The PDK used here is ASAP7 with modified .lib files: the timing, capacitance and power values were changed, while the .lef, .gds and wire RC files are unchanged. All results below are for the modified .lib, and differ from what the original PDK gives.

<file path="config.mk">
export PLATFORM = asap7
export DESIGN_NAME = match_encoder
export DESIGN_NICKNAME = d
export VERILOG_FILES = /design/src/rtl/match_encoder.sv
export SDC_FILE = /design/constraint.sdc
export NUM_CORES = 1
export LEC_CHECK = 0
export ABC_AREA = 1
export BC_NLDM_LIB_FILES = /design/modified/asap7sc7p5t_AO_RVT_FF_nldm_211120.lib /design/modified/asap7sc7p5t_INVBUF_RVT_FF_nldm_220122.lib /design/modified/asap7sc7p5t_OA_RVT_FF_nldm_211120.lib /design/modified/asap7sc7p5t_SIMPLE_RVT_FF_nldm_211120.lib /design/modified/asap7sc7p5t_SEQ_RVT_FF_nldm_220123.lib
export BUFFER_PORTS_ARGS = -buffer_cell BUFx4_ASAP7_75t_R
export CORE_ASPECT_RATIO = 0.6
export CORE_MARGIN = 2
export CORE_UTILIZATION = 46
export CORNER = BC
export DETAILED_ROUTE_END_ITERATION = 7
export HOLD_SLACK_MARGIN = 15.0
export PLACE_DENSITY = 0.66
export REMOVE_ABC_BUFFERS = 1
export SLEW_MARGIN = 25
export SYNTH_ARGS = -nofsm -noshare
export SYNTH_HDL_FRONTEND = slang
export SYNTH_SLANG_ARGS = --single-unit
</file>
<file path="constraint.sdc">
# times in ps, capacitances in fF
create_clock -name clk -period 530 [get_ports clk]
set_input_delay 106 -clock clk [delete_from_list [all_inputs] [get_ports clk]]
set_output_delay 106 -clock clk [all_outputs]
set_load 5 [all_outputs]
</file>
<file path="src/rtl/match_encoder.sv">
`default_nettype none
// ============================================================================
// Module   : match_encoder
// Purpose  : Captures an associative-array match vector and serialises every
//            matching index, lowest first, over a valid/ready handshake.
// Revision : 1.0 - initial release
// ============================================================================
module match_encoder #(
    parameter int WIDTH = 16,
    parameter int AW    = 4
) (
    input  logic             clk,
    input  logic             rst_n,
    input  logic             ena,
    input  logic             capture,
    input  logic [WIDTH-1:0] match_vec,
    input  logic             ready_in,
    output logic             valid_out,
    output logic [AW-1:0]    addr_out,
    output logic             last_out,
    output logic [AW:0]      hit_count,
    output logic             hit,
    output logic             busy,
    output logic             done
);

    typedef enum logic [1:0] {
        S_IDLE = 2'd0,
        S_EMIT = 2'd1,
        S_FIN  = 2'd2
    } state_t;

    localparam logic [WIDTH-1:0] c_one      = {{(WIDTH-1){1'b0}}, 1'b1};
    localparam logic [AW:0]      c_cnt_one  = {{AW{1'b0}}, 1'b1};

    state_t           r_state;
    logic [WIDTH-1:0] r_pending;

    logic [WIDTH-1:0] w_remain;
    logic [AW-1:0]    w_cap_lsb;
    logic [AW-1:0]    w_rem_lsb;
    logic [AW:0]      w_cap_cnt;
    logic             w_rem_single;
    logic             w_transfer;

    function automatic logic [AW-1:0] f_lsb(input logic [WIDTH-1:0] v);
        logic [AW-1:0] idx;
        idx = '0;
        for (int i = WIDTH - 1; i >= 0; i--) begin
            if (v[i]) begin
                idx = AW'(i);
            end
        end
        return idx;
    endfunction

    function automatic logic [AW:0] f_popcount(input logic [WIDTH-1:0] v);
        logic [AW:0] n;
        n = '0;
        for (int i = 0; i < WIDTH; i++) begin
            n = n + {{AW{1'b0}}, v[i]};
        end
        return n;
    endfunction

    // Vector left after the address currently on addr_out is consumed
    assign w_remain     = r_pending & ~(c_one << addr_out);
    assign w_rem_lsb    = f_lsb(w_remain);
    assign w_rem_single = (w_remain != '0) && ((w_remain & (w_remain - c_one)) == '0);
    assign w_cap_lsb    = f_lsb(match_vec);
    assign w_cap_cnt    = f_popcount(match_vec);
    assign w_transfer   = valid_out & ready_in & ena;

    always_ff @(posedge clk or negedge rst_n) begin
        if (!rst_n) begin
            r_state   <= S_IDLE;
            r_pending <= '0;
            valid_out <= 1'b0;
            addr_out  <= '0;
            last_out  <= 1'b0;
            hit_count <= '0;
            hit       <= 1'b0;
            busy      <= 1'b0;
            done      <= 1'b0;
        end else if (ena) begin
            case (r_state)
                S_IDLE: begin
                    if (capture) begin
                        r_pending <= match_vec;
                        hit_count <= w_cap_cnt;
                        hit       <= |match_vec;
                        busy      <= 1'b1;
                        if (|match_vec) begin
                            r_state   <= S_EMIT;
                            valid_out <= 1'b1;
                            addr_out  <= w_cap_lsb;
                            last_out  <= (w_cap_cnt == c_cnt_one);
                        end else begin
                            r_state   <= S_FIN;
                        end
                    end
                end
                S_EMIT: begin
                    if (w_transfer) begin
                        r_pending <= w_remain;
                        if (w_remain == '0) begin
                            // Final transfer raises done so FIN lasts one cycle
                            r_state   <= S_FIN;
                            valid_out <= 1'b0;
                            last_out  <= 1'b0;
                            done      <= 1'b1;
                        end else begin
                            addr_out  <= w_rem_lsb;
                            last_out  <= w_rem_single;
                        end
                    end
                end
                S_FIN: begin
                    // An empty capture arrives here with done low and spends a cycle raising it
                    if (!done) begin
                        done    <= 1'b1;
                    end else begin
                        done    <= 1'b0;
                        busy    <= 1'b0;
                        r_state <= S_IDLE;
                    end
                end
                default: begin
                    r_state   <= S_IDLE;
                    valid_out <= 1'b0;
                    busy      <= 1'b0;
                    done      <= 1'b0;
                end
            endcase
        end
    end

endmodule
`default_nettype wire

</file>
<file path="asap7_excerpts/config.mk">
# From asap7/config.mk (excerpt)
# The design's config.mk overrides what is set with ?=.
export DONT_USE_CELLS          = *x1p*_ASAP7* *xp*_ASAP7*
export DONT_USE_CELLS          += SDF* ICG*
export PLACE_DENSITY ?= 0.60
export MIN_ROUTING_LAYER       ?= M2
export MIN_CLK_ROUTING_LAYER   ?= M4
export MAX_ROUTING_LAYER       ?= M7
</file>
<file path="asap7_excerpts/tech.lef">
# From asap7/lef/asap7_tech_1x_201209.lef (excerpt)
LAYER M2
  TYPE ROUTING ;
  DIRECTION HORIZONTAL ;
  WIDTH 0.018 ;
  PITCH 0.045 0.036 ;
END M2
LAYER M3
  TYPE ROUTING ;
  DIRECTION VERTICAL ;
  PITCH 0.036 ;
  WIDTH 0.018 ;
END M3
LAYER M4
  TYPE ROUTING ;
  DIRECTION HORIZONTAL ;
  PITCH 0.048 ;
  WIDTH 0.024 ;
END M4
LAYER M5
  TYPE ROUTING ;
  DIRECTION VERTICAL ;
  PITCH 0.048 ;
  WIDTH 0.024 ;
END M5
LAYER M6
  TYPE ROUTING ;
  DIRECTION HORIZONTAL ;
  PITCH 0.064 ;
  WIDTH 0.032 ;
END M6
LAYER M7
  TYPE ROUTING ;
  DIRECTION VERTICAL ;
  PITCH 0.064 ;
  WIDTH 0.032 ;
  TYPE ROUTING ;
  DIRECTION VERTICAL ;
END M7
# From asap7/lef/asap7sc7p5t_28_R_1x_220121a.lef (excerpt)
SITE asap7sc7p5t
  CLASS CORE ;
  SIZE 0.054 BY 0.270 ;
END asap7sc7p5t
</file>
<file path="asap7_excerpts/setRC.tcl">
# From asap7/setRC.tcl (excerpt)
# Resistance in kohm and capacitance in fF, per um of wire. Final timing uses extracted values instead.
set_layer_rc -layer M2 -resistance 4.62311E-02 -capacitance 1.84542E-01
set_layer_rc -layer M3 -resistance 3.63251E-02 -capacitance 1.53955E-01
set_layer_rc -layer M4 -resistance 2.03083E-02 -capacitance 1.89434E-01
set_layer_rc -layer M5 -resistance 1.93005E-02 -capacitance 1.71593E-01
set_layer_rc -layer M6 -resistance 1.18619E-02 -capacitance 1.76146E-01
set_layer_rc -layer M7 -resistance 1.25311E-02 -capacitance 1.47030E-01
set_wire_rc -signal -resistance 3.23151E-02 -capacitance 1.73323E-01
set_wire_rc -clock -resistance 5.13971E-02 -capacitance 1.44549E-01
</file>
<file path="asap7_excerpts/modified/cells.lib">
/* modified .lib: these are not the original PDK's values */
/* An excerpt, not the whole library; the values are the modified ones that the flow read. It holds,
   for a selection of cell families, the type with the most instances after synthesis (run 1). It
   also covers part of the worst setup path after layout (run 1). Some of that path's arcs have
   their delay table, with only the index points near the path's slews and loads. Of an arc's
   conditions, only those that set its delay on the path are kept. The other tables are samples, cut
   to their first index points. Units and nominal conditions, the same in each file, are given once.
   Other cells, attributes and tables are omitted. */
/* /design/modified/asap7sc7p5t_AO_RVT_FF_nldm_211120.lib (modified) */
library (asap7sc7p5t_AO_RVT_FF_nldm_211120) {
  delay_model : table_lookup;
  capacitive_load_unit (1,ff);
  leakage_power_unit : "1pW";
  time_unit : "1ps";
  voltage_unit : "1V";
  nom_voltage : 0.77;
  lu_table_template (delay_template_7x7_x1) {
    variable_1 : input_net_transition;
    variable_2 : total_output_net_capacitance;
  }
  power_lut_template (power_template_7x7_x1) {
    variable_1 : input_transition_time;
    variable_2 : total_output_net_capacitance;
  }
  cell (AO21x1_ASAP7_75t_R) {
    area : 0.08748;
    leakage_power () {
      value : 64.7919;
    }
    pin (Y) {
      direction : output;
      function : "(A1 * A2) + (B)";
      max_capacitance : 46.08;
      internal_power () {
        related_pin : "B";
        when : "(!A1 * !A2)";
        rise_power (power_template_7x7_x1) {
          index_1 ("5, 10, 20");
          index_2 ("0.72, 1.44");
          values ( \
            "0.137019, 0.143465", \
            "0.13044, 0.135744", \
            "0.126588, 0.131396" \
          );
        }
      }
    }
    pin (A1) {
      direction : input;
      capacitance : 0.502206;
      rise_capacitance : 0.502206;
      fall_capacitance : 0.495394;
    }
    pin (A2) {
      direction : input;
      capacitance : 0.51368;
      rise_capacitance : 0.51368;
      fall_capacitance : 0.513541;
    }
    pin (B) {
      direction : input;
      capacitance : 0.513915;
      rise_capacitance : 0.507723;
      fall_capacitance : 0.513915;
    }
  }
  cell (AOI21x1_ASAP7_75t_R) {
    area : 0.11664;
    pin (Y) {
      direction : output;
      function : "(!A1 * !B) + (!A2 * !B)";
      max_capacitance : 23.04;
      timing () {
        related_pin : "A1";
        timing_sense : negative_unate;
        timing_type : combinational;
        cell_rise (delay_template_7x7_x1) {
          index_1 ("10, 20, 40");
          index_2 ("0.36, 0.72, 1.44");
          values ( \
            "6.90835, 8.06032, 10.0689", \
            "8.19471, 9.52115, 11.8893", \
            "10.0914, 11.7436, 14.5985" \
          );
        }
      }
    }
    pin (A1) {
      direction : input;
      capacitance : 1.00423;
      rise_capacitance : 0.990857;
      fall_capacitance : 1.00423;
    }
    pin (A2) {
      direction : input;
      capacitance : 0.882714;
      rise_capacitance : 0.88196;
      fall_capacitance : 0.882714;
    }
    pin (B) {
      direction : input;
      capacitance : 1.00571;
      rise_capacitance : 1.00571;
      fall_capacitance : 1.0037;
    }
  }
}
/* /design/modified/asap7sc7p5t_INVBUF_RVT_FF_nldm_220122.lib (modified) */
library (asap7sc7p5t_INVBUF_RVT_FF_nldm_211120) {
  lu_table_template (delay_template_7x7_x1) {
    variable_1 : input_net_transition;
    variable_2 : total_output_net_capacitance;
  }
  cell (BUFx2_ASAP7_75t_R) {
    area : 0.0729;
    leakage_power () {
      value : 40.8799;
    }
    pin (Y) {
      direction : output;
      function : "A";
      max_capacitance : 92.16;
    }
    pin (A) {
      direction : input;
      capacitance : 0.502027;
      rise_capacitance : 0.502027;
      fall_capacitance : 0.501734;
    }
  }
  cell (BUFx4_ASAP7_75t_R) {
    area : 0.10206;
    pin (Y) {
      direction : output;
      function : "A";
      max_capacitance : 184.32;
      timing () {
        related_pin : "A";
        timing_sense : positive_unate;
        timing_type : combinational;
        cell_fall (delay_template_7x7_x1) {
          index_1 ("5, 10");
          index_2 ("2.88, 5.76, 11.52");
          values ( \
            "19.8947, 22.588, 27.0597", \
            "21.4755, 24.2183, 28.7061" \
          );
        }
      }
    }
    pin (A) {
      direction : input;
      capacitance : 0.50631;
      rise_capacitance : 0.50631;
      fall_capacitance : 0.505895;
    }
  }
  cell (INVx1_ASAP7_75t_R) {
    area : 0.04374;
    leakage_power () {
      value : 21.5267;
    }
    pin (Y) {
      direction : output;
      function : "!A";
      max_capacitance : 46.08;
      timing () {
        related_pin : "A";
        timing_sense : negative_unate;
        timing_type : combinational;
        cell_fall (delay_template_7x7_x1) {
          index_1 ("5, 10, 20, 40");
          index_2 ("0.72, 1.44, 2.88, 5.76");
          values ( \
            "4.59969, 6.25121, 9.53476, 16.0712", \
            "5.79222, 7.77798, 11.1423, 17.6151", \
            "7.29257, 9.957, 14.0717, 20.8242", \
            "9.164, 12.7564, 18.3204, 26.7049" \
          );
        }
      }
    }
    pin (A) {
      direction : input;
      capacitance : 0.526461;
      rise_capacitance : 0.526432;
      fall_capacitance : 0.526461;
    }
  }
}
/* /design/modified/asap7sc7p5t_OA_RVT_FF_nldm_211120.lib (modified) */
library (asap7sc7p5t_OA_RVT_FF_nldm_211120) {
  lu_table_template (delay_template_7x7_x1) {
    variable_1 : input_net_transition;
    variable_2 : total_output_net_capacitance;
  }
  power_lut_template (power_template_7x7_x1) {
    variable_1 : input_transition_time;
    variable_2 : total_output_net_capacitance;
  }
  cell (OAI21x1_ASAP7_75t_R) {
    area : 0.11664;
    leakage_power () {
      value : 57.692;
    }
    pin (Y) {
      direction : output;
      function : "(!A1 * !A2) + (!B)";
      max_capacitance : 46.08;
      timing () {
        related_pin : "A1";
        timing_sense : negative_unate;
        timing_type : combinational;
        cell_rise (delay_template_7x7_x1) {
          index_1 ("5, 10");
          index_2 ("0.72, 1.44");
          values ( \
            "7.85282, 9.82624", \
            "9.40341, 11.3459" \
          );
        }
      }
      internal_power () {
        related_pin : "B";
        when : "(!A1 * A2)";
        rise_power (power_template_7x7_x1) {
          index_1 ("5, 10, 20");
          index_2 ("0.72, 1.44");
          values ( \
            "0.457298, 0.46614", \
            "0.446704, 0.45204", \
            "0.44683, 0.45088" \
          );
        }
      }
    }
    pin (A1) {
      direction : input;
      capacitance : 0.954192;
      rise_capacitance : 0.954192;
      fall_capacitance : 0.943188;
    }
    pin (A2) {
      direction : input;
      capacitance : 0.830768;
      rise_capacitance : 0.82976;
      fall_capacitance : 0.830768;
    }
    pin (B) {
      direction : input;
      capacitance : 1.06175;
      rise_capacitance : 1.06127;
      fall_capacitance : 1.06175;
    }
  }
}
/* /design/modified/asap7sc7p5t_SIMPLE_RVT_FF_nldm_211120.lib (modified) */
library (asap7sc7p5t_SIMPLE_RVT_FF_nldm_250407) {
  lu_table_template (delay_template_7x7) {
    variable_1 : input_net_transition;
    variable_2 : total_output_net_capacitance;
  }
  cell (AND2x2_ASAP7_75t_R) {
    area : 0.08748;
    pin (Y) {
      direction : output;
      function : "(A * B)";
      max_capacitance : 92.16;
      timing () {
        related_pin : "A";
        timing_sense : positive_unate;
        timing_type : combinational;
        cell_rise (delay_template_7x7) {
          index_1 ("5, 10, 20");
          index_2 ("1.44, 2.88");
          values ( \
            "22.4295, 26.2701", \
            "23.9266, 27.7635", \
            "26.5984, 30.4557" \
          );
        }
      }
    }
    pin (A) {
      direction : input;
      capacitance : 0.565527;
      rise_capacitance : 0.565527;
      fall_capacitance : 0.554236;
    }
    pin (B) {
      direction : input;
      capacitance : 0.577011;
      rise_capacitance : 0.576139;
      fall_capacitance : 0.577011;
    }
  }
  cell (AND3x1_ASAP7_75t_R) {
    area : 0.08748;
    cell_leakage_power : 46.4273;
    leakage_power () {
      value : 46.4273;
    }
    pin (Y) {
      direction : output;
      function : "(A * B * C)";
      max_capacitance : 46.08;
    }
    pin (A) {
      direction : input;
      capacitance : 0.653322;
      rise_capacitance : 0.652422;
      fall_capacitance : 0.653322;
    }
    pin (B) {
      direction : input;
      capacitance : 0.612447;
      rise_capacitance : 0.612447;
      fall_capacitance : 0.601276;
    }
    pin (C) {
      direction : input;
      capacitance : 0.645417;
      rise_capacitance : 0.645417;
      fall_capacitance : 0.633478;
    }
  }
  cell (FAx1_ASAP7_75t_R) {
    area : 0.20412;
    cell_leakage_power : 66.8978;
    leakage_power () {
      value : 66.8978;
    }
    pin (CON) {
      direction : output;
      function : "(!A * !B) + (!A * !CI) + (!B * !CI)";
      max_capacitance : 46.08;
      timing () {
        related_pin : "B";
        timing_sense : negative_unate;
        timing_type : combinational;
        when : "(!A * CI)";
        cell_rise (delay_template_7x7) {
          index_1 ("10, 20");
          index_2 ("0.72, 1.44, 2.88");
          values ( \
            "18.762, 23.2384, 31.9047", \
            "22.1546, 26.6302, 35.3588" \
          );
        }
      }
    }
    pin (SN) {
      direction : output;
      function : "(A * B * !CI) + (A * !B * CI) + (!A * B * CI) + (!A * !B * !CI)";
      max_capacitance : 46.08;
    }
    pin (A) {
      direction : input;
      capacitance : 1.59376;
      rise_capacitance : 1.59376;
      fall_capacitance : 1.59229;
    }
    pin (B) {
      direction : input;
      capacitance : 1.74874;
      rise_capacitance : 1.74619;
      fall_capacitance : 1.74874;
    }
    pin (CI) {
      direction : input;
      capacitance : 1.28801;
      rise_capacitance : 1.28625;
      fall_capacitance : 1.28801;
    }
  }
  cell (NAND2x1_ASAP7_75t_R) {
    area : 0.08748;
    cell_leakage_power : 40.8928;
    leakage_power () {
      value : 40.8928;
    }
    pin (Y) {
      direction : output;
      function : "(!A) + (!B)";
      max_capacitance : 46.08;
      timing () {
        related_pin : "A";
        timing_sense : negative_unate;
        timing_type : combinational;
        cell_rise (delay_template_7x7) {
          index_1 ("40, 80");
          index_2 ("0.72, 1.44, 2.88");
          values ( \
            "17.9768, 21.3341, 27.1189", \
            "24.6635, 29.0672, 36.6862" \
          );
        }
      }
    }
    pin (A) {
      direction : input;
      capacitance : 0.798445;
      rise_capacitance : 0.798445;
      fall_capacitance : 0.773529;
    }
    pin (B) {
      direction : input;
      capacitance : 0.799607;
      rise_capacitance : 0.798416;
      fall_capacitance : 0.799607;
    }
  }
  cell (NOR2x1_ASAP7_75t_R) {
    area : 0.08748;
    cell_leakage_power : 34.8634;
    leakage_power () {
      value : 34.8634;
    }
    pin (Y) {
      direction : output;
      function : "(!A * !B)";
      max_capacitance : 46.08;
      timing () {
        related_pin : "A";
        timing_sense : negative_unate;
        timing_type : combinational;
        cell_rise (delay_template_7x7) {
          index_1 ("5, 10, 20");
          index_2 ("0.72, 1.44");
          values ( \
            "9.40427, 12.0226", \
            "11.0935, 13.7954", \
            "13.2697, 16.4911" \
          );
        }
      }
    }
    pin (A) {
      direction : input;
      capacitance : 0.936918;
      rise_capacitance : 0.905365;
      fall_capacitance : 0.936918;
    }
    pin (B) {
      direction : input;
      capacitance : 0.949603;
      rise_capacitance : 0.949603;
      fall_capacitance : 0.947918;
    }
  }
  cell (OR5x1_ASAP7_75t_R) {
    area : 0.11664;
    cell_leakage_power : 29.0409;
    leakage_power () {
      value : 29.0409;
    }
    pin (Y) {
      direction : output;
      function : "(A) + (B) + (C) + (D) + (E)";
      max_capacitance : 46.08;
      timing () {
        related_pin : "A";
        timing_sense : positive_unate;
        timing_type : combinational;
        cell_rise (delay_template_7x7) {
          index_1 ("5, 10");
          index_2 ("0.72, 1.44, 2.88");
          values ( \
            "14.8973, 17.5589, 22.389", \
            "16.785, 19.4463, 24.288" \
          );
        }
      }
    }
    pin (A) {
      direction : input;
      capacitance : 0.385791;
      rise_capacitance : 0.385791;
      fall_capacitance : 0.384496;
    }
    pin (B) {
      direction : input;
      capacitance : 0.355285;
      rise_capacitance : 0.347537;
      fall_capacitance : 0.355285;
    }
    pin (C) {
      direction : input;
      capacitance : 0.353922;
      rise_capacitance : 0.345798;
      fall_capacitance : 0.353922;
    }
    pin (D) {
      direction : input;
      capacitance : 0.354198;
      rise_capacitance : 0.345443;
      fall_capacitance : 0.354198;
    }
    pin (E) {
      direction : input;
      capacitance : 0.381921;
      rise_capacitance : 0.372609;
      fall_capacitance : 0.381921;
    }
  }
  cell (TIEHIx1_ASAP7_75t_R) {
    area : 0.04374;
    cell_leakage_power : 0.570798;
    leakage_power () {
      value : 0.570798;
    }
    pin (H) {
      direction : output;
      function : "1";
    }
  }
  cell (XOR2x2_ASAP7_75t_R) {
    area : 0.16038;
    cell_leakage_power : 121.444;
    leakage_power () {
      value : 121.444;
    }
    pin (Y) {
      direction : output;
      function : "(A * !B) + (!A * B)";
      max_capacitance : 92.16;
      timing () {
        related_pin : "B";
        timing_sense : non_unate;
        timing_type : combinational;
        cell_rise (delay_template_7x7) {
          index_1 ("40, 80");
          index_2 ("1.44, 2.88");
          values ( \
            "35.0758, 37.8703", \
            "41.9837, 44.782" \
          );
        }
      }
    }
    pin (A) {
      direction : input;
      capacitance : 0.816577;
      rise_capacitance : 0.75335;
      fall_capacitance : 0.816577;
    }
    pin (B) {
      direction : input;
      capacitance : 0.887027;
      rise_capacitance : 0.887027;
      fall_capacitance : 0.881664;
    }
  }
}
/* /design/modified/asap7sc7p5t_SEQ_RVT_FF_nldm_220123.lib (modified) */
library (asap7sc7p5t_SEQ_RVT_FF_nldm_220123) {
  lu_table_template (delay_template_7x7) {
    variable_1 : input_net_transition;
    variable_2 : total_output_net_capacitance;
  }
  power_lut_template (passive_power_template_7x1) {
    variable_1 : input_transition_time;
  }
  cell (DFFASRHQNx1_ASAP7_75t_R) {
    area : 0.37908;
    leakage_power () {
      value : 114.403;
    }
    pin (QN) {
      direction : output;
      function : "IQN";
      max_capacitance : 46.08;
      timing () {
        related_pin : "CLK";
        timing_sense : non_unate;
        timing_type : rising_edge;
        cell_rise (delay_template_7x7) {
          index_1 ("5, 10");
          index_2 ("0.72, 1.44");
          values ( \
            "48.3965, 53.0233", \
            "50.3813, 55.0213" \
          );
        }
      }
    }
    pin (CLK) {
      direction : input;
      capacitance : 0.4629;
      rise_capacitance : 0.4629;
      fall_capacitance : 0.462721;
      internal_power () {
        when : "(!D * !RESETN * !SETN * !QN)";
        rise_power (passive_power_template_7x1) {
          index_1 ("5, 10, 20");
          values ( \
            "0.411435, 0.405482, 0.399716" \
          );
        }
      }
    }
    pin (D) {
      direction : input;
      capacitance : 0.573555;
      rise_capacitance : 0.573555;
      fall_capacitance : 0.57087;
    }
    pin (RESETN) {
      direction : input;
      capacitance : 0.738676;
      rise_capacitance : 0.738676;
      fall_capacitance : 0.736279;
    }
    pin (SETN) {
      direction : input;
      capacitance : 1.0713;
      rise_capacitance : 1.06914;
      fall_capacitance : 1.0713;
    }
    ff (IQN,IQNN) {
      clear : "!SETN";
      clocked_on : "CLK";
      next_state : "!D";
      preset : "!RESETN";
    }
  }
}
</file>
The following results are with the modified .lib, not the original.
* Word-level counts from Yosys, hierarchy flattened
Cells that the tools add are included.
Widths: inputs -> output; s select.
** Word-level totals
- Register bits :: 32
- Bits of input ports :: 21
- Output and inout port bits :: 14
** Cells by class
- $add $sub $neg :: 16
- Eq/ne operators :: 9
- Shifts and indexed selects :: 1
- Mux-type cells :: 63
- Bitwise gates (word level) :: 8
- Reduce and logical (&&, ||, !) cells :: 15
** Operators with widths (number)
- $mux 4 :: 36
- $add 5x1->5 :: 11
- $and 16x16->16 :: 2
- $logic_not 16->1 :: 2
- $mux 16 :: 2
- $pmux 16 s2 :: 1
- $not 16->16 :: 1
- $reduce_bool 16->1 :: 1
- $reduce_or 16->1 :: 1
- $shl 1x4->16 const A :: 1
- $sub 16x1->16 const B :: 1
- $mux 1 :: 13
- $ne 2x2->1 const B :: 6
- $reduce_and 4->1 :: 3
- $reduce_and 6->1 :: 2
- $mux 2 :: 5
- $reduce_and 5->1 :: 2
- $pmux 1 s3 :: 3
- $pmux 4 s2 :: 1
- $pmux 2 s3 :: 1
- $add 4x1->5 :: 1
- $eq 5x1->1 const B :: 1
- $add 3x1->4 :: 1
- $add 2x1->3 :: 1
- other kinds (10) :: 13

* Depth between registers and ports, before layout
Gate-level depths: netlist (run 1).
- Word-level depth :: 22
- Gate-level depth with buffers :: 15
- Depth with buffers taken out :: 15

* Worst setup path before layout (run 1)
Ideal clock, no wire load.
- Path kind :: input to register
- Start :: in match_vec[9]
- End :: reg last_out
- Arrival :: 445.2 ps
- Slack :: 64.9 ps
- Cell stages on the path :: 15
- Path buffers :: 0
- Cell sequence :: INVx1 > FAx1 > INVx1 > FAx1 > INVx1 > FAx1 > INVx1 > FAx1 > NAND2x1 > INVx1 > FAx1 > XOR2x2 > AND2x2 > AOI21x1 > AOI21x1
** Between the ends
- Longest elaborated chain between the ends :: 11
- Elaborated cells between the ends (all ways) :: 14
- Those cells by class :: add/sub: 7; eq/ne: 2; mux: 3; reduce/logical: 2
** RTL lines
- start: declaration :: line 16 : input logic [WIDTH-1:0] match_vec,
- $add 5x1->5 (7 in a row) :: line 61 : n = n + {{AW{1'b0}}, v[i]};
- $eq 5x1->1 :: line 97 : last_out <= (w_cap_cnt == c_cnt_one);
- $mux 1 :: line 93 : if (|match_vec) begin
- $mux 1 :: line 88 : if (capture) begin
- $pmux 1 s2 :: line 86 : case (r_state)
- end signal: assignment :: line 97
- end signal: assignment :: line 114 : last_out <= w_rem_single;
- end: declaration :: line 20 : output logic last_out,
Several ways; a longest one is shown, not always the timed one. The select of a mux whose other input is x is not followed.
A chain may end at the register's enable or synchronous reset.

* Worst setup path in the final report (run 1)
Ends and elaborated chain as after synthesis.

* The excerpt's cells in the synthesized netlist (run 1)
** Instances and area
- INVx1 :: number 81, area 3.543 um^2
- AO21x1 :: number 44, area 3.849 um^2
- OAI21x1 :: number 36, area 4.199 um^2
- NAND2x1 :: number 36, area 3.149 um^2
- DFFASRHQNx1 :: number 32, area 12.131 um^2
- AOI21x1 :: number 20, area 2.333 um^2
- NOR2x1 :: number 19, area 1.662 um^2
- FAx1 :: number 10, area 2.041 um^2
- XOR2x2 :: number 5, area 0.802 um^2
- AND3x1 :: number 5, area 0.437 um^2
- BUFx2 :: number 5, area 0.364 um^2
- AND2x2 :: number 3, area 0.262 um^2
- OR5x1 :: number 1, area 0.117 um^2
- TIEHIx1 :: number 1, area 0.044 um^2
- other types (26) :: number 72, area 9.885 um^2
- all cells :: number 370, area 44.819 um^2

* Cell delays on the worst setup path of the routed design (run 1)
Loads are pin plus wire capacitance. Wire resistance can move a delay away from a plain table lookup.
** Start of the path
- Path kind :: input to register
- Arrival at the input port :: 106.0 ps
** Arcs
- BUFx4 :: arc A->Y, edges fall->fall, input wire delay 0.0 ps, slew at the input 0.1 ps, output load 0.56 fF, cell delay 16.2 ps
- INVx1 :: arc A->Y, edges fall->rise, input wire delay 0.0 ps, slew at the input 6.8 ps, output load 5.21 fF, cell delay 16.8 ps
- FAx1 :: arc CI->CON, edges rise->fall, input wire delay 0.6 ps, slew at the input 33.7 ps, output load 1.69 fF, cell delay 26.5 ps
- FAx1 :: arc CON->SN, edges fall->rise, input wire delay 0.0 ps, slew at the input 34.5 ps, output load 0.64 fF, cell delay 17.4 ps
- INVx1 :: arc A->Y, edges rise->fall, input wire delay 0.1 ps, slew at the input 30.3 ps, output load 1.82 fF, cell delay 12.6 ps
- FAx1 :: arc B->CON, edges fall->rise, input wire delay 0.1 ps, slew at the input 16.0 ps, output load 0.68 fF, cell delay 20.6 ps
- FAx1 :: arc CON->SN, edges rise->fall, input wire delay 0.0 ps, slew at the input 36.3 ps, output load 0.57 fF, cell delay 14.4 ps
- INVx1 :: arc A->Y, edges fall->rise, input wire delay 0.0 ps, slew at the input 27.4 ps, output load 2.09 fF, cell delay 14.9 ps
- FAx1 :: arc B->CON, edges rise->fall, input wire delay 0.2 ps, slew at the input 19.1 ps, output load 1.84 fF, cell delay 24.1 ps
- FAx1 :: arc CON->SN, edges fall->rise, input wire delay 0.0 ps, slew at the input 33.4 ps, output load 0.61 fF, cell delay 17.0 ps
- INVx1 :: arc A->Y, edges rise->fall, input wire delay 0.0 ps, slew at the input 29.2 ps, output load 1.34 fF, cell delay 10.8 ps
- FAx1 :: arc CI->CON, edges fall->rise, input wire delay 0.1 ps, slew at the input 13.2 ps, output load 3.68 fF, cell delay 36.2 ps
- FAx1 :: arc CON->SN, edges rise->fall, input wire delay 0.0 ps, slew at the input 65.8 ps, output load 1.78 fF, cell delay 26.1 ps
- NAND2x1 :: arc A->Y, edges fall->rise, input wire delay 0.2 ps, slew at the input 45.2 ps, output load 0.59 fF, cell delay 18.2 ps
- INVx1 :: arc A->Y, edges rise->fall, input wire delay 0.0 ps, slew at the input 18.4 ps, output load 1.90 fF, cell delay 10.8 ps
- FAx1 :: arc CI->CON, edges fall->rise, input wire delay 0.1 ps, slew at the input 13.8 ps, output load 1.56 fF, cell delay 23.7 ps
- XOR2x2 :: arc B->Y, edges rise->rise, input wire delay 0.2 ps, slew at the input 44.4 ps, output load 1.64 fF, cell delay 36.2 ps
- AND2x2 :: arc A->Y, edges rise->rise, input wire delay 0.1 ps, slew at the input 10.8 ps, output load 1.03 fF, cell delay 23.0 ps
- AOI21x1 :: arc A2->Y, edges rise->fall, input wire delay 0.1 ps, slew at the input 11.1 ps, output load 1.10 fF, cell delay 7.9 ps
- AOI21x1 :: arc A1->Y, edges fall->rise, input wire delay 0.1 ps, slew at the input 13.0 ps, output load 0.67 fF, cell delay 8.3 ps
** At the end point
- Arrival :: 489.6 ps
- Required time :: 555.4 ps
- Slack :: 65.8 ps

The following results are with the modified .lib, not the original.
==> PnR_summary.wiki, run 1 <==
{| class="wikitable"
! Metric !! Value
|-
| Critical Path Sink Type || flip-flop
|-
| Reported leakage power || 15.8 nW
|-
| Clock edge transition at the registers on the reported setup and hold paths || 16 ps
|-
| Max Transition Viols Final || 0
|-
| Mapped Area || 44.8 sq um
|-
| Total DRC errors in the routed layout || 0
|-
| Vias in the first global route || 2,922
|-
| Fmax achieved || 2150 MHz
|-
| DR vias/cell || 7.14
|-
| CTS tree || done
|-
| Clock buffers created by TritonCTS || 5
|-
| CTS sink count || 32
|-
| Post-Syn Instances || 370
|-
| Average instance area after synthesis || 0.121 sq um
|-
| Number of nets still failing antenna checks after routing || 0
|-
| Largest net degree at the start of global routing || 33
|-
| Core region area || 92.5 sq um
|-
| Pre-Repair DR Iteration Count || 2
|-
| M3 Resource Use GR || 10.2%
|-
| Violation count after the first detailed-route iteration || 98
|-
| Outcome || completed
|-
| Critical path data arrival time || 490 ps
|-
| Final RePlAce weighted congestion || 0.570
|-
| CTS Buffer Depth || 2
|-
| Fraction of M2 tracks used by global routing || 17.9%
|-
| Post-cts gate resize count || 0
|-
| Worst Hold Launch || r_pending[7]$_DFFE_PN0P_
|-
| Post-route setup TNS || 0 ps
|-
| Worst min-delay path class || flip-flop to flip-flop
|-
| Area fraction of the dominant cell type after synthesis || 27.1%
|-
| Maximum fanout encountered on the critical timing path || 5
|-
| Min Clock Period, post-route || 464 ps
|-
| Cell-by-cell listing of the critical path || BUFx4 -> INVx1 -> FAx1 -> INVx1 -> FAx1 -> INVx1 -> FAx1 -> INVx1 -> FAx1 -> NAND2x1 -> INVx1 -> FAx1 -> XOR2x2 -> AND2x2 -> AOI21x1 -> AOI21x1
|-
| Finished Layout Cells || 487
|-
| Cell type of the slowest stage on the worst timing path || FAx1
|-
| H-tree lvl count || 2
|-
| Largest cells by area after synthesis || DFFASRHQNx1 27%, OAI21x1 9.4%, AO21x1 8.6%, INVx1 7.9%, NAND2x1 7.0%
|-
| Power per Cell Area || 18,200 nW/um^2
|-
| Launching point of the worst reg2reg path || r_state[0]$_DFFE_PN0P_
|-
| Fill count || 499
|-
| Count of endpoints failing setup in the final report || 0
|-
| Max-cap check violation count || 0
|-
| Area added between synthesis and finish || 13.0%
|-
| First-pass GRT wire length || 1600 um
|-
| Ports placed on the boundary || 35
|-
| Number of nets in the layout || 463
|-
| Overall global routing resource usage || 6.45%
|-
| Die Width || 16.7 um
|-
| Post-synthesis sequential element count || 32
|-
| Ratio of cells with drive above 1 in the final layout || 21.5%
|-
| Beginning of the critical path || match_vec[9]
|-
| VDD IR max || 0.00295 V
|-
| Post-Route WL || 1040 um
|-
| Floorplan row count || 27
|-
| Number of antenna repair diodes || 0
|-
| Number of unique standard cell types used by synthesis || 40
|-
| Number of buffers inserted by hold repair at cts || 0
|-
| Clk Tree Root Cell || BUFx4
|-
| Routed wirelength normalized by instance count || 2.13 um
|-
| Worst Hold Slack || 46.1 ps
|-
| Grt ovf || 0
|-
| Hold Violations, Final || 0
|-
| Post-CTS setup buffer count || 0
|-
| Most congested layer reported by global routing || M2
|-
| Area leader, netlist || DFFASRHQNx1
|-
| Sequential share of the synthesized area || 27.1%
|-
| DPL Wire Length || 850 um
|-
| Non-Filler Cell Area, Final || 50.6 sq um
|-
| Die area || 195 sq um
|-
| Worst clock skew on the final layout || 2.37 ps
|-
| RSZ-0062 raised after global routing || false
|-
| Class of the most critical setup path || primary input to flip-flop
|-
| Initial cell density of the core || 48.4%
|-
| Relative slew slack || 64.9%
|-
| Required time worst endpoint || 555 ps
|-
| Final clock period utilization by the worst path || 87.6%
|-
| Number of warnings issued by yosys || 1
|-
| Instance count after placement with tap cells included || 479
|-
| CP max stage delay || 62 ps
|-
| Worst-Margin Slew || 112 ps
|-
| Global routing M4 resource utilization || 2.50%
|-
| Sum of buffers and inverters on the critical path || 6
|-
| Height of the chip || 11.6 um
|-
| Clock latency reported for the late side of the worst-skew pair || 43 ps
|-
| Standard cell area after detailed placement || 49.9 sq um
|-
| Vias post-DR || 3,479
|-
| # port buffers || 34
|-
| Overall Power || 0.923 mW
|-
| Largest delay contributor family on the critical path || adder cells
|-
| Setup crit start kind || primary input
|}
-- kinds of logic (layout without fill, tap and decap cells) --
| family | Yosys count | in the layout | synth area share (%) |
|---|---|---|---|
| other cells | 1 | 32 | 0.0976 |
| xor+xnor | 7 | 7 | 2.50 |
| compound gates | 125 | 125 | 30.1 |
| flops | 32 | 32 | 27.1 |
| buf+inv | 98 | 130 | 12.5 |
| fa+ha+maj | 12 | 12 | 5.14 |
| simple gates | 95 | 95 | 22.6 |
-- cell usage after synthesis (all sizes together) --
cell and n:
MAJ 2, AO22 1, XOR2 5, AOI21 20
AND2 3, INV 88, OA21 12, AND3 5
OR5 1, OA211 2, BUF 10, XNOR2 2
NAND3 9, FA 10, AOI22 1, OR2 1
NOR2 26, AO32 1, OAI21 36, AND4 3
OAI22 3, OR4 1, NAND2 44, AO21 45
DFFASRHQN 32, AOI211 4, TIEHI 1, OR3 1
NOR3 1
-- where the power goes --
part           switching (mW)  total [mW]  internal (mW)
Sequential             0.0427       0.237          0.194
Combinational           0.328       0.612          0.284
Clock                  0.0324      0.0736         0.0412
Total                   0.403       0.923          0.519
-- final timing paths --
| check | to | slack (ps) | depth (start not counted) |
|---|---|---|---|
| worst max-delay path | last_out$_DFFE_PN0P_ | 66 | 16 |
| worst min-delay path | r_pending[7]$_DFFE_PN0P_ | 46 | 1 |
| worst max register to register | addr_out[2]$_DFFE_PN0P_ | 144 | 12 |
| worst min register to register | r_pending[7]$_DFFE_PN0P_ | 46 | 1 |
| max in group asynchronous | r_pending[6]$_DFFE_PN0P_ | 447 | 1 |
| min in group asynchronous | hit_count[0]$_DFFE_PN0P_ | 61 | 1 |
-- area by class of cell --
class	instances	area [sq um]	area share, %
Clock buffer	6	0.583	1.15
Inverter	88	4.29	8.47
Clock inverter	2	0.160	0.317
Sequential cell	32	12.1	24.0
Tie cell	32	1.40	2.76
Multi-Input combinational cell	239	27.0	53.4
Tap cell	54	1.57	3.11
Timing Repair Buffer	34	3.47	6.85
-- through the flow --
stage | setup slack, ps | utilization [%]
CTS | 68.5 | 54.7
detailed placement | 22.2 | 53.9
global route | 51.7 | 54.7
global placement | 28.5 | 53.9
floorplan | 64.7 | -
finish | 65.8 | 54.7
-- cell usage in the layout, fill, tap and decap left out, types with 3 or more instances in the layout --
| cell | n |
|---|---|
| DFFASRHQNx1 | 32 |
| OAI22x1 | 3 |
| INVx1 | 81 |
| AND4x1 | 3 |
| FAx1 | 10 |
| AOI211x1 | 4 |
| BUFx4 | 39 |
| AOI21x1 | 20 |
| INVx4 | 3 |
| NAND2x1 | 36 |
| TIEHIx1 | 32 |
| AO21x1 | 44 |
| NAND3x1 | 8 |
| NAND2x2 | 8 |
| NOR2x1 | 19 |
| OA21x2 | 12 |
| OAI21x1 | 36 |
| AND3x1 | 5 |
| AND2x2 | 3 |
| XOR2x2 | 5 |
| NOR2x2 | 7 |
-- metal layers --
layer  up-vias  wire length (um)
M7           -                 0
M6           0                 0
M5           0                21
M4          38               125
M3         245               415
M2        1947               476
M1        1249                 -
-- flip-flops by register name (all words and copies together), names as in the netlist --
name and cells:
hit_count 5, r_pending 16, addr_out 4, done 1, last_out 1, busy 1
hit 1, valid_out 1, r_state 2
(Power assumes the default switching activity.)
==> run 2, diff against run 1 <==
--- a/config.mk
+++ b/config.mk
@@ -7,14 +7,16 @@
 export LEC_CHECK = 0
 export ABC_AREA = 1
 export BC_NLDM_LIB_FILES = /design/modified/asap7sc7p5t_AO_RVT_FF_nldm_211120.lib /design/modified/asap7sc7p5t_INVBUF_RVT_FF_nldm_220122.lib /design/modified/asap7sc7p5t_OA_RVT_FF_nldm_211120.lib /design/modified/asap7sc7p5t_SIMPLE_RVT_FF_nldm_211120.lib /design/modified/asap7sc7p5t_SEQ_RVT_FF_nldm_220123.lib
-export BUFFER_PORTS_ARGS = -buffer_cell BUFx4_ASAP7_75t_R
+export BUFFER_PORTS_ARGS = -buffer_cell BUFx2_ASAP7_75t_R
+export CELL_PAD_IN_SITES_DETAIL_PLACEMENT = 2
+export CELL_PAD_IN_SITES_GLOBAL_PLACEMENT = 2
 export CORE_ASPECT_RATIO = 0.6
 export CORE_MARGIN = 2
-export CORE_UTILIZATION = 46
+export CORE_UTILIZATION = 42
 export CORNER = BC
 export DETAILED_ROUTE_END_ITERATION = 7
 export HOLD_SLACK_MARGIN = 15.0
-export PLACE_DENSITY = 0.66
+export PLACE_DENSITY_LB_ADDON = 0.1
 export REMOVE_ABC_BUFFERS = 1
 export SLEW_MARGIN = 25
 export SYNTH_ARGS = -nofsm -noshare
==> constraint.sdc (replaced) <==
# times in ps, capacitances in fF
create_clock -name clk -period 590 [get_ports clk]
set_input_delay 118 -clock clk [delete_from_list [all_inputs] [get_ports clk]]
set_output_delay 118 -clock clk [all_outputs]
set_load 5 [all_outputs]
The following results are with the modified .lib, not the original.
==> run 2 against run 1 <==
Clock skew grew 0.31 ps. First-iteration DRC count shrank 56%. Register-to-register slack gained 44 ps. Combinational power shrank 12%. Sequential power shrank 10%. Final cell count grew 0.82%. Non-clock buffer count is the same. Wire length grew 17%. Power shrank 11%. Global-route usage grew 0.75 points. Critical path type unchanged.
==> PnR_summary.wiki, run 2 (same netlist as run 1, synthesis figures left out) <==
{| class="wikitable"
! Metric !! Value
|-
| CTS Buffer Depth || 2 (unchanged)
|-
| Cell-by-cell listing of the critical path || BUFx2 -> INVx1 -> FAx1 -> INVx1 -> FAx1 -> INVx1 -> FAx1 -> INVx1 -> FAx1 -> NAND2x1 -> INVx1 -> FAx1 -> XOR2x2 -> AND2x2 -> AOI21x1 -> AOI21x1 (was BUFx4 -> INVx1 -> FAx1 -> INVx1 -> FAx1 -> INVx1 -> FAx1 -> INVx1 -> FAx1 -> NAND2x1 -> INVx1 -> FAx1 -> XOR2x2 -> AND2x2 -> AOI21x1 -> AOI21x1)
|-
| Core region area || 104 sq um (was 92.5 sq um)
|-
| Number of buffers inserted by hold repair at cts || 0 (unchanged)
|-
| Reported leakage power || 15.3 nW (was 15.8 nW)
|-
| DPL Wire Length || 1010 um (was 850 um)
|-
| Relative slew slack || 65.0% (was 64.9%)
|-
| Ratio of cells with drive above 1 in the final layout || 21.5% (unchanged)
|-
| First-pass GRT wire length || 1900 um (was 1600 um)
|-
| Most frequent standard cell in the layout excluding fill and tap cells || INVx1 (unchanged)
|-
| Clk Tree Root Cell || BUFx4 (unchanged)
|-
| Worst min-delay path class || flip-flop to flip-flop (unchanged)
|-
| Max Transition Viols Final || 0 (unchanged)
|-
| Flip-flop count of the largest register, all copies and words added || 16 (unchanged)
|-
| Post-cts gate resize count || 0 (unchanged)
|-
| Cell type of the slowest stage on the worst timing path || FAx1 (unchanged)
|-
| Ports placed on the boundary || 35 (unchanged)
|-
| Pre-Repair DR Iteration Count || 3 (was 2)
|-
| Worst clock skew on the final layout || 2.68 ps (was 2.37 ps)
|-
| Die area || 208 sq um (was 195 sq um)
|-
| Overall global routing resource usage || 7.21% (was 6.45%)
|-
| Count of endpoints failing setup in the final report || 0 (unchanged)
|-
| Critical Path Sink Type || flip-flop (unchanged)
|-
| CTS tree || done (unchanged)
|-
| Worst-Margin Slew || 112 ps (about the same)
|-
| Min Clock Period, post-route || 481 ps
|-
| Hold Violations, Final || 0 (unchanged)
|-
| Total DRC errors in the routed layout || 0 (unchanged)
|-
| Clock buffers created by TritonCTS || 5 (unchanged)
|-
| Grt ovf || 0 (unchanged)
|-
| Post-CTS setup buffer count || 0 (unchanged)
|-
| Count of cell instances traversed by the critical path || 16 (unchanged)
|-
| Number of nets in the layout || 463 (unchanged)
|-
| Largest net degree at the start of global routing || 33 (unchanged)
|-
| Final RePlAce weighted congestion || 0.582 (was 0.570)
|-
| Most used cells in the layout excluding fill and tap cells || 81 x INVx1, 44 x AO21x1, 36 x NAND2x1, 36 x OAI21x1, 35 x BUFx2 (was 81 x INVx1, 44 x AO21x1, 39 x BUFx4, 36 x NAND2x1, 36 x OAI21x1)
|-
| Number of nets still failing antenna checks after routing || 0 (unchanged)
|-
| Max-cap check violation count || 0 (unchanged)
|-
| Vias in the first global route || 3,291 (was 2,922)
|-
| CTS sink count || 32 (unchanged)
|-
| Required time worst endpoint || 616 ps (was 555 ps)
|-
| Sum of buffers and inverters on the critical path || 6 (unchanged)
|-
| Clock edge transition at the registers on the reported setup and hold paths || 17 ps (was 16 ps)
|-
| Post-route setup TNS || 0 ps (unchanged)
|-
| Worst Hold Slack || 46.2 ps (was 46.1 ps)
|-
| Routed wirelength normalized by instance count || 2.47 um (was 2.13 um)
|-
| Outcome || completed (unchanged)
|-
| H-tree lvl count || 2 (unchanged)
|-
| Die Width || 17.3 um (was 16.7 um)
|-
| Setup crit start kind || primary input (unchanged)
|-
| Height of the chip || 12.0 um (was 11.6 um)
|-
| Vias post-DR || 3,427 (was 3,479)
|-
| VDD IR max || 0.00232 V (was 0.00295 V)
|-
| Fmax achieved || 2080 MHz
|-
| Violation count after the first detailed-route iteration || 43 (was 98)
|-
| Class of the most critical setup path || primary input to flip-flop (unchanged)
|-
| CP max stage delay || 63 ps (was 62 ps)
|-
| Largest delay contributor family on the critical path || adder cells (unchanged)
|-
| # port buffers || 34 (unchanged)
|-
| Final clock period utilization by the worst path || 81.6%
|-
| Maximum fanout encountered on the critical timing path || 5 (unchanged)
|-
| Clock latency reported for the late side of the worst-skew pair || 44 ps (was 43 ps)
|-
| Floorplan row count || 29 (was 27)
|-
| Regs by FF count || r_pending x16, hit_count x5, addr_out x4 (unchanged)
|-
| Critical path data arrival time || 508 ps (was 490 ps)
|-
| Multi-input combinational cell area || 27.0 sq um (unchanged)
|-
| Number of antenna repair diodes || 0 (unchanged)
|-
| RSZ-0062 raised after global routing || false (unchanged)
|-
| Seq. cell area || 12.1 sq um (unchanged)
|-
| Power per Cell Area || 16,500 nW/um^2 (was 18,200 nW/um^2)
|-
| Fill count || 718 (was 499)
|-
| Register containing the most flip-flops in the final layout || r_pending (unchanged)
|-
| Worst hold path depth || 1 (unchanged)
|-
| Area added between synthesis and finish || 11.0% (was 13.0%)
|-
| Post-Route WL || 1220 um (was 1040 um)
|-
| Initial cell density of the core || 43.1% (was 48.4%)
|-
| DR vias/cell || 6.98 (was 7.14)
|-
| Depth of the worst register-to-register path || 12 (unchanged)
|}
-- run 2: per-layer routing --
| metal | vias up | global-route usage (%) | wire length [um] |
|---|---|---|---|
| M7 | - | 0 | 0 |
| M6 | 0 | 0 | 0 |
| M5 | 0 | 1.33 | 25 |
| M4 | 29 | 2.20 | 85 |
| M3 | 135 | 12.5 | 522 |
| M2 | 2014 | 19.1 | 581 |
| M1 | 1249 | - | - |
-- run 2: layout make-up --
cell class,instances,area share [%]
multi-input cells,239,54.3
clock buffers,6,1.17
repair buffers,34,4.98
flip-flops and latches,32,24.4
clock inverters,2,0.322
well taps,58,3.40
tie cells,32,2.81
inverters,88,8.61
-- run 2: report_power, final --
| part | leakage, nW | internal, mW | switching, mW |
|---|---|---|---|
| sequential | 2.25 | 0.174 | 0.0389 |
| clock | 0.275 | 0.0370 | 0.0297 |
| combinational | 12.8 | 0.236 | 0.303 |
-- run 2: path summary, 6_finish.rpt --
check / slack (ps) / to / from
worst max-delay path: 109 / last_out$_DFFE_PN0P_ / match_vec[9]
max in group asynchronous: 481 / r_pending[14]$_DFFE_PN0P_ / rst_n
worst max register to register: 188 / addr_out[2]$_DFFE_PN0P_ / r_state[0]$_DFFE_PN0P_
min in group asynchronous: 81 / r_pending[12]$_DFFE_PN0P_ / rst_n
worst min-delay path: 46 / r_pending[9]$_DFFE_PN0P_ / r_pending[9]$_DFFE_PN0P_
worst min register to register: 46 / r_pending[9]$_DFFE_PN0P_ / r_pending[9]$_DFFE_PN0P_
-- run 2: through the flow --
stage	std cells	power [mW]	worst slack [ps]	area, sq um	util [%]
2_1_floorplan	391	0.655	113	44.8	-
3_3_place_gp	483	0.746	78.5	49.0	47.1
3_5_place_dp	483	0.755	59.9	49.0	47.1
4_1_cts	491	0.822	106	49.8	47.8
5_1_grt	491	0.853	87.9	49.8	47.8
6_report	491	0.819	109	49.8	47.8
-- run 2: worst reg2reg max path, stage delays in order (launching register included) --
cell and delay (ps):
DFFASRHQNx1 66, INVx1 18, NAND2x1 41, INVx4 38
OA21x2 25, INVx1 8, NAND2x1 45, INVx2 46
NAND2x1 38, INVx1 17, NAND2x2 22, INVx5 13
AOI21x1 10
==> run 3, diff against run 2 <==
--- a/config.mk
+++ b/config.mk
@@ -12,7 +12,7 @@
 export CELL_PAD_IN_SITES_GLOBAL_PLACEMENT = 2
 export CORE_ASPECT_RATIO = 0.6
 export CORE_MARGIN = 2
-export CORE_UTILIZATION = 42
+export CORE_UTILIZATION = 39
 export CORNER = BC
 export DETAILED_ROUTE_END_ITERATION = 7
 export HOLD_SLACK_MARGIN = 15.0
==> constraint.sdc (replaced) <==
# times in ps, capacitances in fF
create_clock -name clk -period 483 [get_ports clk]
set_input_delay 96.6 -clock clk [delete_from_list [all_inputs] [get_ports clk]]
set_output_delay 96.6 -clock clk [all_outputs]
set_load 5 [all_outputs]
The following results are with the modified .lib, not the original.
==> run 3 against run 2 <==
Sequential cell count unchanged. Sequential share of layout area down 0.45 points. Worst setup slack worse by 75 ps. Power up 26%. Via count down 0.18%. Die area up 5.5%. Final cell count up 2.2%. Critical path type unchanged. Largest power group unchanged.
==> PnR_summary.wiki, run 3 (same netlist as run 1, synthesis figures left out) <==
{| class="wikitable"
! Metric !! Value
|-
| Max-cap check violation count || 0 (unchanged)
|-
| Post-Route WL || 1250 um (was 1220 um)
|-
| Vias in the first global route || 3,317 (was 3,291)
|-
| Fmax achieved || 2230 MHz
|-
| Die Width || 17.8 um (was 17.3 um)
|-
| Worst min-delay path class || flip-flop to flip-flop (unchanged)
|-
| Count of endpoints failing setup in the final report || 0 (unchanged)
|-
| Critical path data arrival time || 475 ps (was 508 ps)
|-
| Number of buffers inserted by hold repair at cts || 0 (unchanged)
|-
| Height of the chip || 12.3 um (was 12.0 um)
|-
| Total DRC errors in the routed layout || 0 (unchanged)
|-
| Launching point of the worst reg2reg path || addr_out[0]$_DFFE_PN0P_ (was r_state[0]$_DFFE_PN0P_)
|-
| Worst-Margin Slew || 116 ps (was 112 ps)
|-
| Max Transition Viols Final || 0 (unchanged)
|-
| Critical Path Sink Type || flip-flop (unchanged)
|-
| Ratio of cells with drive above 1 in the final layout || 23.1% (was 21.5%)
|-
| Core region area || 112 sq um (was 104 sq um)
|-
| Setup crit start kind || primary input (unchanged)
|-
| Non-Filler Cell Area, Final || 50.7 sq um (was 49.8 sq um)
|-
| Beginning of the critical path || match_vec[1] (was match_vec[9])
|-
| Ports placed on the boundary || 35 (unchanged)
|-
| Worst Hold Launch || r_pending[7]$_DFFE_PN0P_ (was r_pending[9]$_DFFE_PN0P_)
|-
| Largest net degree at the start of global routing || 33 (unchanged)
|-
| Register containing the most flip-flops in the final layout || r_pending (unchanged)
|-
| H-tree lvl count || 2 (unchanged)
|-
| Floorplan row count || 30 (was 29)
|-
| Final core area utilization || 45.5% (was 47.8%)
|-
| Number of nets in the layout || 473 (was 463)
|-
| CTS sink count || 32 (unchanged)
|-
| CTS Buffer Depth || 2 (unchanged)
|-
| Minimum setup slack in the final design || 33.7 ps (was 109 ps)
|-
| Clk Tree Root Cell || BUFx4 (unchanged)
|-
| First-pass GRT wire length || 1920 um (was 1900 um)
|-
| Standard cell area after detailed placement || 50.0 sq um (was 49.0 sq um)
|-
| Post-cts gate resize count || 0 (unchanged)
|-
| Worst clock skew on the final layout || 2.39 ps (was 2.68 ps)
|-
| Most frequent standard cell in the layout excluding fill and tap cells || INVx1 (unchanged)
|-
| Fill count || 795 (was 718)
|-
| Initial cell density of the core || 40.2% (was 43.1%)
|-
| Relative slew slack || 63.6% (was 65.0%)
|-
| Hold Violations, Final || 0 (unchanged)
|-
| Final clock period utilization by the worst path || 93.0%
|-
| DR vias/cell || 6.81 (was 6.98)
|-
| Grt ovf || 0 (unchanged)
|-
| Number of nets still failing antenna checks after routing || 0 (unchanged)
|-
| VDD IR max || 0.00278 V (was 0.00232 V)
|-
| Pre-Repair DR Iteration Count || 3 (unchanged)
|-
| Vias post-DR || 3,421 (was 3,427)
|-
| Reported leakage power || 15.6 nW (was 15.3 nW)
|-
| Area added between synthesis and finish || 13.1% (was 11.0%)
|-
| Required time worst endpoint || 509 ps (was 616 ps)
|-
| Outcome || completed (unchanged)
|-
| Regs by FF count || r_pending x16, hit_count x5, addr_out x4 (unchanged)
|-
| Violation count after the first detailed-route iteration || 57 (was 43)
|-
| Clock edge transition at the registers on the reported setup and hold paths || 16 ps (was 17 ps)
|-
| Clock buffers created by TritonCTS || 5 (unchanged)
|-
| Most used cells in the layout excluding fill and tap cells || 81 x INVx1, 44 x AO21x1, 36 x NAND2x1, 36 x OAI21x1, 34 x BUFx2 (was 81 x INVx1, 44 x AO21x1, 36 x NAND2x1, 36 x OAI21x1, 35 x BUFx2)
|-
| DPL Wire Length || 1040 um (was 1010 um)
|-
| Clock latency reported for the late side of the worst-skew pair || 43 ps (was 44 ps)
|-
| Post-CTS setup buffer count || 0 (unchanged)
|-
| Flip-flop count of the largest register, all copies and words added || 16 (unchanged)
|-
| Die area || 219 sq um (was 208 sq um)
|-
| Class of the most critical setup path || primary input to flip-flop (unchanged)
|-
| Number of antenna repair diodes || 0 (unchanged)
|-
| Min Clock Period, post-route || 449 ps
|-
| RSZ-0062 raised after global routing || false (unchanged)
|-
| CTS tree || done (unchanged)
|-
| Final RePlAce weighted congestion || 0.579 (was 0.582)
|-
| # port buffers || 34 (unchanged)
|-
| Overall global routing resource usage || 7.02% (was 7.21%)
|-
| Post-route setup TNS || 0 ps (unchanged)
|-
| Routed wirelength normalized by instance count || 2.49 um (was 2.47 um)
|-
| Worst slack at placement || -9.27 ps (was 59.9 ps)
|-
| Maximum fanout encountered on the critical timing path || 3 (was 5)
|-
| Power per Cell Area || 20,300 nW/um^2 (was 16,500 nW/um^2)
|}
==> run 3: power by group <==
group / internal (mW) / switching (mW) / total [mW]
combinational: 0.307 / 0.374 / 0.681
clock: 0.0527 / 0.0333 / 0.0860
sequential: 0.213 / 0.0483 / 0.261
total: 0.573 / 0.455 / 1.03
==> run 3: worst paths after layout <==
check	to	slack, ps	cells after the start
max in group asynchronous	r_pending[0]$_DFFE_PN0P_	395	1
min in group asynchronous	r_pending[11]$_DFFE_PN0P_	64	1
min reg2reg	r_pending[7]$_DFFE_PN0P_	46	1
min	r_pending[7]$_DFFE_PN0P_	46	1
max	last_out$_DFFE_PN0P_	34	14
max reg2reg	addr_out[2]$_DFFE_PN0P_	154	12
==> run 3: final cells by class <==
cell class / count / area, sq um / area share [%]
Tie cell: 32 / 1.40 / 2.76
Tap cell: 60 / 1.75 / 3.45
Inverter: 88 / 4.29 / 8.46
Timing Repair Buffer: 44 / 3.35 / 6.61
Clock buffer: 7 / 0.744 / 1.47
Multi-Input combinational cell: 239 / 27.0 / 53.3
Sequential cell: 32 / 12.1 / 23.9
==> run 3: through the flow <==
stage,power [mW],cells,hold WS [ps]
3_5_place_dp,0.944,495,46.2
6_report,1.03,502,46.1
4_1_cts,1.03,502,46.6
3_3_place_gp,0.934,495,45.4
2_1_floorplan,0.800,391,44.3
5_1_grt,1.07,502,47.9
==> run 3: metal layers <==
metal  track usage [%]  vias up  part of all wire [%]  routed length (um)
M1                   -     1267                     -                   -
M2                19.0     1975                    49                 619
M3                11.7      153                    41                 508
M4                2.10       26                   7.0                  87
M5                1.42        0                   2.8                  35
M6                   0        0                     0                   0
M7                   0        -                     0                   0
==> run 3: critical path, stage by stage <==
cell and delay [ps]:
BUFx2 16, FAx1 58, FAx1 39, INVx1 15, FAx1 43, INVx1 12, FAx1 63, NAND2x1 19
INVx1 11, FAx1 25, XOR2x2 36, AND2x2 24, AOI21x1 8, AOI21x1 8
